===== config.mk =====
export PLATFORM = ihp-sg13g2
export DESIGN_NAME = button_debounce_repeat
export DESIGN_NICKNAME = d
export VERILOG_FILES = /design/src/rtl/button_debounce_repeat.sv
export SDC_FILE = /design/constraint.sdc
export NUM_CORES = 1
export LEC_CHECK = 0
export BUFFER_PORTS_ARGS = -buffer_cell sg13g2_buf_2
export CAP_MARGIN = 20
export CORE_MARGIN = 20
export CORE_UTILIZATION = 59
export CTS_CLUSTER_SIZE = 5
export DETAILED_ROUTE_END_ITERATION = 10
export PLACE_DENSITY_LB_ADDON = 0.15
export SYNTH_ARGS = -nofsm -noshare
export SYNTH_HDL_FRONTEND = slang
export SYNTH_SLANG_ARGS = --single-unit

===== constraint.sdc =====
create_clock -name clk -period 1.98 [get_ports clk]
set_input_delay 0.297 -clock clk [delete_from_list [all_inputs] [get_ports clk]]
set_output_delay 0.297 -clock clk [all_outputs]
set_load 0.1 [all_outputs]

===== src/rtl/button_debounce_repeat.sv =====
// rtl/button_debounce_repeat.sv - debounce and auto-repeat conditioner for an active-low push-button
//
// Ports:
//   clk        system clock, all state on the rising edge
//   resetn     asynchronous active-low reset
//   pb         raw button pin, asynchronous, 0 = pressed
//   pb_state   debounced level, 1 = pressed
//   pb_down    one-cycle pulse when pb_state first shows 1
//   pb_up      one-cycle pulse when pb_state first shows 0
//   pb_repeat  one-cycle pulse on press and on every auto-repeat tick

module button_debounce_repeat #(
   parameter int DEBOUNCE_CYCLES = 65536,
   parameter int REPEAT_EN       = 1,
   parameter int REPEAT_DELAY    = 8000000,
   parameter int REPEAT_RATE     = 1600000
) (
   input  logic clk,
   input  logic resetn,
   input  logic pb,
   output logic pb_state,
   output logic pb_down,
   output logic pb_up,
   output logic pb_repeat
);

   localparam int            DW      = $clog2(DEBOUNCE_CYCLES);
   localparam logic [DW-1:0] DB_LAST = DW'(DEBOUNCE_CYCLES - 1);

   typedef enum logic [1:0] {
      ST_IDLE   = 2'd0,
      ST_DELAY  = 2'd1,
      ST_REPEAT = 2'd2
   } rep_state_e;

   logic          sync1_q;
   logic          sync2_q;
   logic          pressed_s;
   logic [DW-1:0] db_cnt_q;
   logic [DW-1:0] db_cnt_d;
   logic          pb_state_q;
   logic          pb_state_d;
   logic          pb_down_q;
   logic          pb_down_d;
   logic          pb_up_q;
   logic          pb_up_d;

   // Synchroniser flops reset to the released level so a held button after
   // reset is seen as a fresh press once the pipeline refills.
   always_ff @(posedge clk or negedge resetn) begin
      if (!resetn) begin
         sync1_q <= 1'b1;
         sync2_q <= 1'b1;
      end else begin
         sync1_q <= pb;
         sync2_q <= sync1_q;
      end
   end

   assign pressed_s = ~sync2_q;

   // Counter only runs while the synchronised level disagrees with the
   // debounced level; any agreement (a glitch back) clears it. The toggle
   // edge also produces the press/release event, which drives both the
   // edge pulses and the repeat FSM in the same cycle.
   always_comb begin
      db_cnt_d   = '0;
      pb_state_d = pb_state_q;
      pb_down_d  = 1'b0;
      pb_up_d    = 1'b0;
      if (pressed_s != pb_state_q) begin
         if (db_cnt_q == DB_LAST) begin
            pb_state_d = pressed_s;
            pb_down_d  = pressed_s;
            pb_up_d    = ~pressed_s;
         end else begin
            db_cnt_d = db_cnt_q + 1'b1;
         end
      end
   end

   always_ff @(posedge clk or negedge resetn) begin
      if (!resetn) begin
         db_cnt_q   <= '0;
         pb_state_q <= 1'b0;
         pb_down_q  <= 1'b0;
         pb_up_q    <= 1'b0;
      end else begin
         db_cnt_q   <= db_cnt_d;
         pb_state_q <= pb_state_d;
         pb_down_q  <= pb_down_d;
         pb_up_q    <= pb_up_d;
      end
   end

   assign pb_state = pb_state_q;
   assign pb_down  = pb_down_q;
   assign pb_up    = pb_up_q;

   generate
      if (REPEAT_EN != 0) begin : g_repeat
         localparam int            RMAX       = (REPEAT_DELAY > REPEAT_RATE) ? REPEAT_DELAY : REPEAT_RATE;
         localparam int            RW         = $clog2(RMAX + 1);
         localparam logic [RW-1:0] DELAY_LAST = RW'(REPEAT_DELAY - 1);
         localparam logic [RW-1:0] RATE_LAST  = RW'(REPEAT_RATE - 1);

         rep_state_e    state_q;
         logic [RW-1:0] rc_q;
         logic          pb_repeat_q;

         // Release is tested before the tick compare so a coinciding tick is
         // swallowed and the FSM goes straight back to idle.
         always_ff @(posedge clk or negedge resetn) begin
            if (!resetn) begin
               state_q     <= ST_IDLE;
               rc_q        <= '0;
               pb_repeat_q <= 1'b0;
            end else begin
               pb_repeat_q <= 1'b0;
               case (state_q)
                  ST_IDLE: begin
                     if (pb_down_d) begin
                        state_q     <= ST_DELAY;
                        rc_q        <= '0;
                        pb_repeat_q <= 1'b1;
                     end
                  end
                  ST_DELAY: begin
                     if (pb_up_d) begin
                        state_q <= ST_IDLE;
                        rc_q    <= '0;
                     end else if (rc_q == DELAY_LAST) begin
                        state_q     <= ST_REPEAT;
                        rc_q        <= '0;
                        pb_repeat_q <= 1'b1;
                     end else begin
                        rc_q <= rc_q + 1'b1;
                     end
                  end
                  ST_REPEAT: begin
                     if (pb_up_d) begin
                        state_q <= ST_IDLE;
                        rc_q    <= '0;
                     end else if (rc_q == RATE_LAST) begin
                        rc_q        <= '0;
                        pb_repeat_q <= 1'b1;
                     end else begin
                        rc_q <= rc_q + 1'b1;
                     end
                  end
                  default: begin
                     state_q <= ST_IDLE;
                     rc_q    <= '0;
                  end
               endcase
            end
         end

         assign pb_repeat = pb_repeat_q;
      end else begin : g_no_repeat
         assign pb_repeat = pb_down_q;
      end
   endgenerate

endmodule

==> key figures, run 1 <==
Timing
  • RSZ-0062 raised after global routing: no
  • Final Hold Viols: 0
  • Max-fanout violation count: 0
  • Final setup violation count: 0
  • Setup Skew: 0.00354 ns
  • Post-route clock period utilization: 84.1%
  • Top achievable clock speed: 601 MHz
  • Headroom to the max-slew limit: 85.5%
  • Slew @ Worst Pin: 0.363 ns
  • Max Slew Vio Count: 0
  • Tmin final: 1.66 ns
  • Total negative slack: 0 ns

Detailed routing
  • Routed WL per cell: 21.7 um
  • DRC Markers: 0
  • DRT Pass-1 Iters: 4
  • Vias: 1730
  • Detail-routed via count per cell: 6.36
  • Metal2 Wirelength: 3010 um
  • Total Wirelength: 5920 um
  • Initial DRC Count: 68
  • Top routing layer used: Metal5
  • WL Metal4: 175 um
  • Metal3 WL: 2710 um
  • Post-DRT Antenna Nets: 0

Die
  • I/O Pins: 7
  • Die area: 0.0157 mm2
  • Site row count: 21
  • Core area: 0.00674 mm2
  • Well Taps: 0
  • Die width: 125 um
  • Die H: 125 um
  • Starting Density: 63.9%

Run
  • Count of maximum capacitance violations: 0

Global routing
  • Vias in the first global route: 1752
  • GR Util All Layers: 5.62%
  • GRT Residual Overflow: 0
  • First-pass GRT wire length: 10000 um
  • Largest net degree at the start of global routing: 9
  • Initial antenna violation count: 0

Synthesis
  • Avg Cell Area, Syn: 17.5 um2
  • Synth cell count leaders: nor2_1, dfrbpq_1, nand2_1
  • Cells after Synth: 246
  • Post-synth top area share: 53.4%
  • Synth area leaders: dfrbpq_1, nor2_1, xnor2_1
  • Number of synthesized register bits: 47
  • Top FF cell, synth: dfrbpq_1
  • Register area share after synthesis: 53.4%
  • Count leader, synth: nor2_1
  • Mapped Area: 0.00431 mm2
  • Syn nets: 249
  • Synth area leader: dfrbpq_1
  • Total of warnings raised by yosys: 1
  • Netlist cell types: 31

Pwr
  • PwrDens: 369 mW/mm2
  • Leak pwr: 156 nW
  • Peak VDD IR: 2830 uV

CTS
  • TritonCTS clock tree: built
  • Worst-Skew Late Latency: 0.23 ns
  • Clock tree buffer depth: 2
  • Clock Pin Slew Worst Setup and Hold Paths: 0.04 ns
  • CTS sink cnt: 47
  • CTS Hold Bufs: 0
  • CTS Buf Count: 9
  • H-tree lvl count: 3
  • Clock Tree Root: buf_4
  • Post-CTS resize count: 0
  • Post-CTS Setup Inserts: 0

Layout
  • Final instance area: 0.00454 mm2
  • Area Growth Syn to Fin: 5.26%
  • # diodes: 0
  • Final net count: 276
  • Share of layout cells above drive strength 1: 8.46%

Placement
  • IO Port Bufs: 6
  • Placed Area: 0.00440 mm2
  • DP Wirelength: 4340 um
  • GP Congestion: 0.474

Critical path
  • Arr. time, crit path: 1.77 ns
  • Setup Crit Path Kind: flop to flop
  • Worst-path fanout max: 8
  • Crit path launch type: flop
  • WP data required: 2.09 ns
  • CP Capture Type: flop

Hold path
  • Worst Hold Class: input pin to flop

Status
  • Outcome: complete, no violations
==> flip-flops by register name, indices dropped and copies added, names as in the netlist <==
signal            flops
g_repeat.rc_q        23
db_cnt_q             16
g_repeat.state_q      2
pb_down               1
pb_repeat             1
pb_state              1
pb_up                 1
sync1_q               1
sync2_q               1
==> metal layers <==
metal,vias to the layer above,GRT usage [%]
Metal5,-,0
Metal4,2,0.0597
Metal3,35,9.15
Metal2,778,13.8
Metal1,915,-
==> power breakdown <==
part           total, mW  internal, mW  switching (mW)
clock              0.360         0.168           0.192
combinational     0.0257       0.00736          0.0183
sequential          1.29          1.29         0.00426
total               1.68          1.46           0.214
==> final timing paths <==
check,cells after the start,startpoint,to,slack [ns]
min in group asynchronous,1,resetn,g_repeat.rc_q[21],0.28
max,7,db_cnt_q[0],g_repeat.rc_q[17],0.32
max in group asynchronous,4,resetn,db_cnt_q[2],1.16
max reg2reg,7,db_cnt_q[0],g_repeat.rc_q[17],0.32
min reg2reg,0,sync1_q,sync2_q,0.20
min,2,pb,sync1_q,0.17
==> area by class of cell <==
type / count / area [um2]
Timing Repair Buffer: 20 / 160
Clock buffer: 9 / 131
Sequential cell: 47 / 2300
Multi-Input combinational cell: 185 / 1880
Inverter: 10 / 54.4
Fill cell: 320 / 2210
Clock inverter: 1 / 5.44
==> per-stage QoR <==
step           instances  setup slack (ns)  utilization, %  total power [mW]  hold slack, ns
3_5_place_dp         262             0.324            65.2              1.33           0.186
2_1_floorplan        246             0.603               -              1.31           0.184
5_1_grt              272             0.172            67.3              1.72           0.156
3_3_place_gp         262             0.324            65.2              1.33           0.184
4_1_cts              272             0.308            67.3              1.69           0.164
6_report             272             0.315            67.3              1.68           0.175
==> kinds of logic (layout without fill, tap and decap cells) <==
logic type	Yosys count	in the layout	share of synthesized area [%]
flip-flops	47	47	53.4
multiplexers	1	1	0.463
buffers and inverters	14	40	2.86
AND/OR/NAND/NOR	135	135	27.9
AO/OA/AOI/OAI	12	12	2.86
XOR/XNOR	37	37	12.5
==> cell usage in the layout, fill, tap and decap left out <==
cell type | Yosys | final
a21o_1 | 2 | 2
a21o_2 | 1 | 1
a21oi_1 | 6 | 6
a22oi_1 | 1 | 1
and2_1 | 4 | 4
and3_1 | 3 | 3
and4_1 | 3 | 3
buf_1 | 1 | 12
buf_2 | 0 | 8
buf_4 | 1 | 9
dfrbpq_1 | 47 | 47
inv_1 | 10 | 11
mux2_2 | 1 | 1
nand2_1 | 20 | 20
nand2b_1 | 2 | 2
nand3_1 | 9 | 9
nand3b_1 | 3 | 3
nand4_1 | 12 | 12
nor2_1 | 52 | 52
nor2_2 | 1 | 1
nor2b_1 | 6 | 6
nor3_1 | 8 | 8
nor3_2 | 2 | 2
nor4_1 | 6 | 6
nor4_2 | 1 | 1
o21ai_1 | 2 | 2
or2_1 | 1 | 1
or3_1 | 1 | 1
or4_1 | 1 | 1
xnor2_1 | 19 | 19
xor2_1 | 18 | 18
==> critical path, cell delays in order (launching register included) <==
cell and delay, ns:
dfrbpq_1 0.24, nand4_1 0.20, nor4_2 0.35, a22oi_1 0.24
buf_1 0.19, nor3_1 0.15, xnor2_1 0.12, nor2_1 0.04
Note: power is estimated with default switching activity, not from simulation.
==> run 2, diff against run 1 <==
Settings changed: CORE_UTILIZATION 59 to 55.
Clock period 1.98 ns to 1.34 ns, I/O delays scaled along.
==> run 2 against run 1 <==
  * The run now ends with setup timing unresolved
  * Non-clock buffer count is 57 higher
  * Core utilization increased by 2.2 points
  * Sequential power increased by 47%
  * Clock skew about the same
  * Die area is 4.9% higher
  * Worst setup slack lost 0.33 ns
  * Total power increased by 48%
  * Routed wire length up 9.7%
  * Via count increased by 9.5%
  * Final cell count rose by 21%
  * Critical endpoint is now g_repeat.rc_q[2]
==> key figures, run 2 (synthesis results as in run 1) <==
Pwr
  • Sequential share of power: 76.5% (-0.5 points)
  • Peak VDD IR: 6160 uV (+120%)
  • Clk network pwr share: 21.6% (about the same)
  • Int Power: 2.16 mW (+48%)
  • Gate power share: 1.8% (+0.3 points)
  • PwrDens: 487 mW/mm2 (+32%)
  • Switch Pwr: 0.323 mW (+51%)
  • Leak pwr: 164 nW (+5.0%)
  • Switching share of power: 13.0% (+0.19 points)

Layout
  • # diodes: 0 (unchanged)
  • Final instance area: 0.00510 mm2 (+12%)
  • Biggest register: g_repeat.rc_q
  • Share of layout cells above drive strength 1: 15.5% (+7.0 points)
  • Regs by FF count: g_repeat.rc_q: 23 flops, db_cnt_q: 16 flops, g_repeat.state_q: 2 flops
  • Max reg flops: 23 (unchanged)
  • Area Growth Syn to Fin: 18.4%
  • Final net count: 333 (+21%)
  • Commonest cells after routing, fill and taps aside: buf_1, nor2_1, dfrbpq_1, nand2_1, xnor2_1
  • Commonest non-fill, non-tap cell in the layout: buf_1

Run
  • Count of maximum capacitance violations: 0 (unchanged)

Placement
  • IO Port Bufs: 6 (unchanged)
  • Pre-CTS WS: -0.115 ns (-0.439 ns)
  • GP Congestion: 0.470 (-0.82%)
  • DP Wirelength: 4750 um (+9.4%)
  • Placed Area: 0.00467 mm2 (+6.2%)

Die
  • Core area: 0.00734 mm2 (+8.9%)
  • Die width: 129 um (+2.4%)
  • Die H: 129 um (+2.4%)
  • Well Taps: 0 (unchanged)
  • Die area: 0.0165 mm2 (+4.9%)
  • Site row count: 22 (+4.8%)
  • Starting Density: 58.7% (-5.2 points)
  • I/O Pins: 7 (unchanged)

Critical path
  • CP Capture Type: flop
  • Worst-path fanout max: 6 (-2)
  • Arr. time, crit path: 1.47 ns (-0.30 ns)
  • CP dominant cell by count: buf_2
  • Setup Crit Path Kind: flop to flop
  • Cell Chain, Critical Path: nand4_1 > buf_2 > nor4_2 > buf_2 > a21o_2 > buf_8 > nand3_1 > xor2_1 > nor2_1
  • Crit-path slowest cell: dfrbpq_1
  • Crit path launch type: flop
  • Slowest stage delay, CP: 0.19 ns (-0.16 ns)
  • RR Startpoint: db_cnt_q[6]
  • Crit path from: db_cnt_q[6]
  • WP data required: 1.45 ns (-0.64 ns)

Global routing
  • GRT Residual Overflow: 0 (unchanged)
  • Largest net degree at the start of global routing: 9 (unchanged)
  • Vias in the first global route: 1979 (+13%)
  • Initial antenna violation count: 0 (unchanged)
  • GR Util All Layers: 5.92% (+0.30 points)
  • First-pass GRT wire length: 11000 um (+9.6%)

Detailed routing
  • Detail-routed via count per cell: 5.76 (-9.5%)
  • Routed WL per cell: 19.7 um (-9.3%)
  • Vias: 1894 (+9.5%)
  • Total Wirelength: 6490 um (+9.7%)
  • DRC Markers: 0 (unchanged)
  • Metal2 Wirelength: 3470 um (+15%)
  • DRT Pass-1 Iters: 4 (unchanged)
  • Post-DRT Antenna Nets: 0 (unchanged)
  • Initial DRC Count: 83 (+22%)
  • WL Metal4: 161 um (-8.0%)
  • Metal3 WL: 2860 um (+5.4%)

CTS
  • TritonCTS clock tree: built
  • Clock Tree Root: buf_4
  • H-tree lvl count: 3 (unchanged)
  • CTS sink cnt: 47 (unchanged)
  • CTS Hold Bufs: 0 (unchanged)
  • CTS Buf Count: 9 (unchanged)
  • Worst-Skew Late Latency: 0.23 ns (about the same)
  • Clock Pin Slew Worst Setup and Hold Paths: 0.04 ns (about the same)
  • Clock tree buffer depth: 2 (unchanged)

Timing
  • Final Hold Viols: 0 (unchanged)
  • Post-route clock period utilization: 101% (+17 points)
  • Headroom to the max-slew limit: 90.2% (+4.7 points)
  • Fin Hold WS: 0.0733 ns (-0.101 ns)
  • Max Slew Vio Count: 0 (unchanged)
  • Setup Skew: 0.00324 ns (-0.000299 ns)
  • Tmin final: 1.36 ns (-0.307 ns)
  • Slew @ Worst Pin: 0.245 ns (-0.118 ns)
  • RSZ-0062 raised after global routing: yes
  • Final setup margin: -0.0171 ns (-0.333 ns)
  • Final setup violation count: 1 (+1)
  • Max-fanout violation count: 0 (unchanged)
  • Total negative slack: -0.0171 ns (-0.0171 ns)
  • Top achievable clock speed: 737 MHz (+23%)

Hold path
  • Min-delay src: pb
  • Worst Hold Class: input pin to flop

Status
  • Outcome: complete, but fails checks
  • Violated checks: setup timing
## run 2: power by group through the flow
stage	Sequential (mW)	Clock (mW)	Combinational [mW]
floorplan	1.93	0	0.0106
global placement	1.93	0	0.0448
detailed placement	1.93	0	0.0456
CTS	1.90	0.561	0.0457
global route	1.90	0.615	0.0510
finish	1.90	0.537	0.0458
## run 2: worst max-delay path, delay by kind of cell, from the launching register on
kind	cells	cell delay, ns
xor+xnor	1	0.13
flops	1	0.19
compound gates	1	0.17
simple gates	4	0.39
buf+inv	3	0.36
## run 2: metrics by stage
step | power (mW) | cells | util [%]
2_1_floorplan | 1.94 | 246 | -
3_3_place_gp | 1.97 | 298 | 63.6
3_5_place_dp | 1.97 | 298 | 63.6
4_1_cts | 2.51 | 321 | 67.0
5_1_grt | 2.57 | 329 | 69.4
6_report | 2.49 | 329 | 69.4
## run 2: layout make-up
class	instances	area (um2)
Timing Repair Buffer	77	644
Clock buffer	9	131
Inverter	10	56.2
Fill cell	349	2240
Sequential cell	47	2310
Clock inverter	1	5.44
Multi-Input combinational cell	185	1960
## run 2: repair_timing
item	CTS	global route
setup buffers	13	9
gates resized for setup	3	22
pin swaps	4	14
setup endpoints to repair	25	30
## run 2: final timing paths
| path | to | slack [ns] | depth (start not counted) |
|---|---|---|---|
| max | g_repeat.rc_q[2] | -0.02 | 9 |
| min | sync1_q | 0.07 | 2 |
| max reg2reg | g_repeat.rc_q[2] | -0.02 | 9 |
| min reg2reg | sync2_q | 0.20 | 0 |
| max in group asynchronous | db_cnt_q[4] | 0.80 | 3 |
| min in group asynchronous | g_repeat.rc_q[20] | 0.20 | 1 |
## run 2: metal layers
metal,part of all wire [%],up-vias,global-route usage [%]
Metal1,-,1028,-
Metal2,53,834,14.8
Metal3,44,32,9.35
Metal4,2.5,0,0.202
Metal5,0,-,0
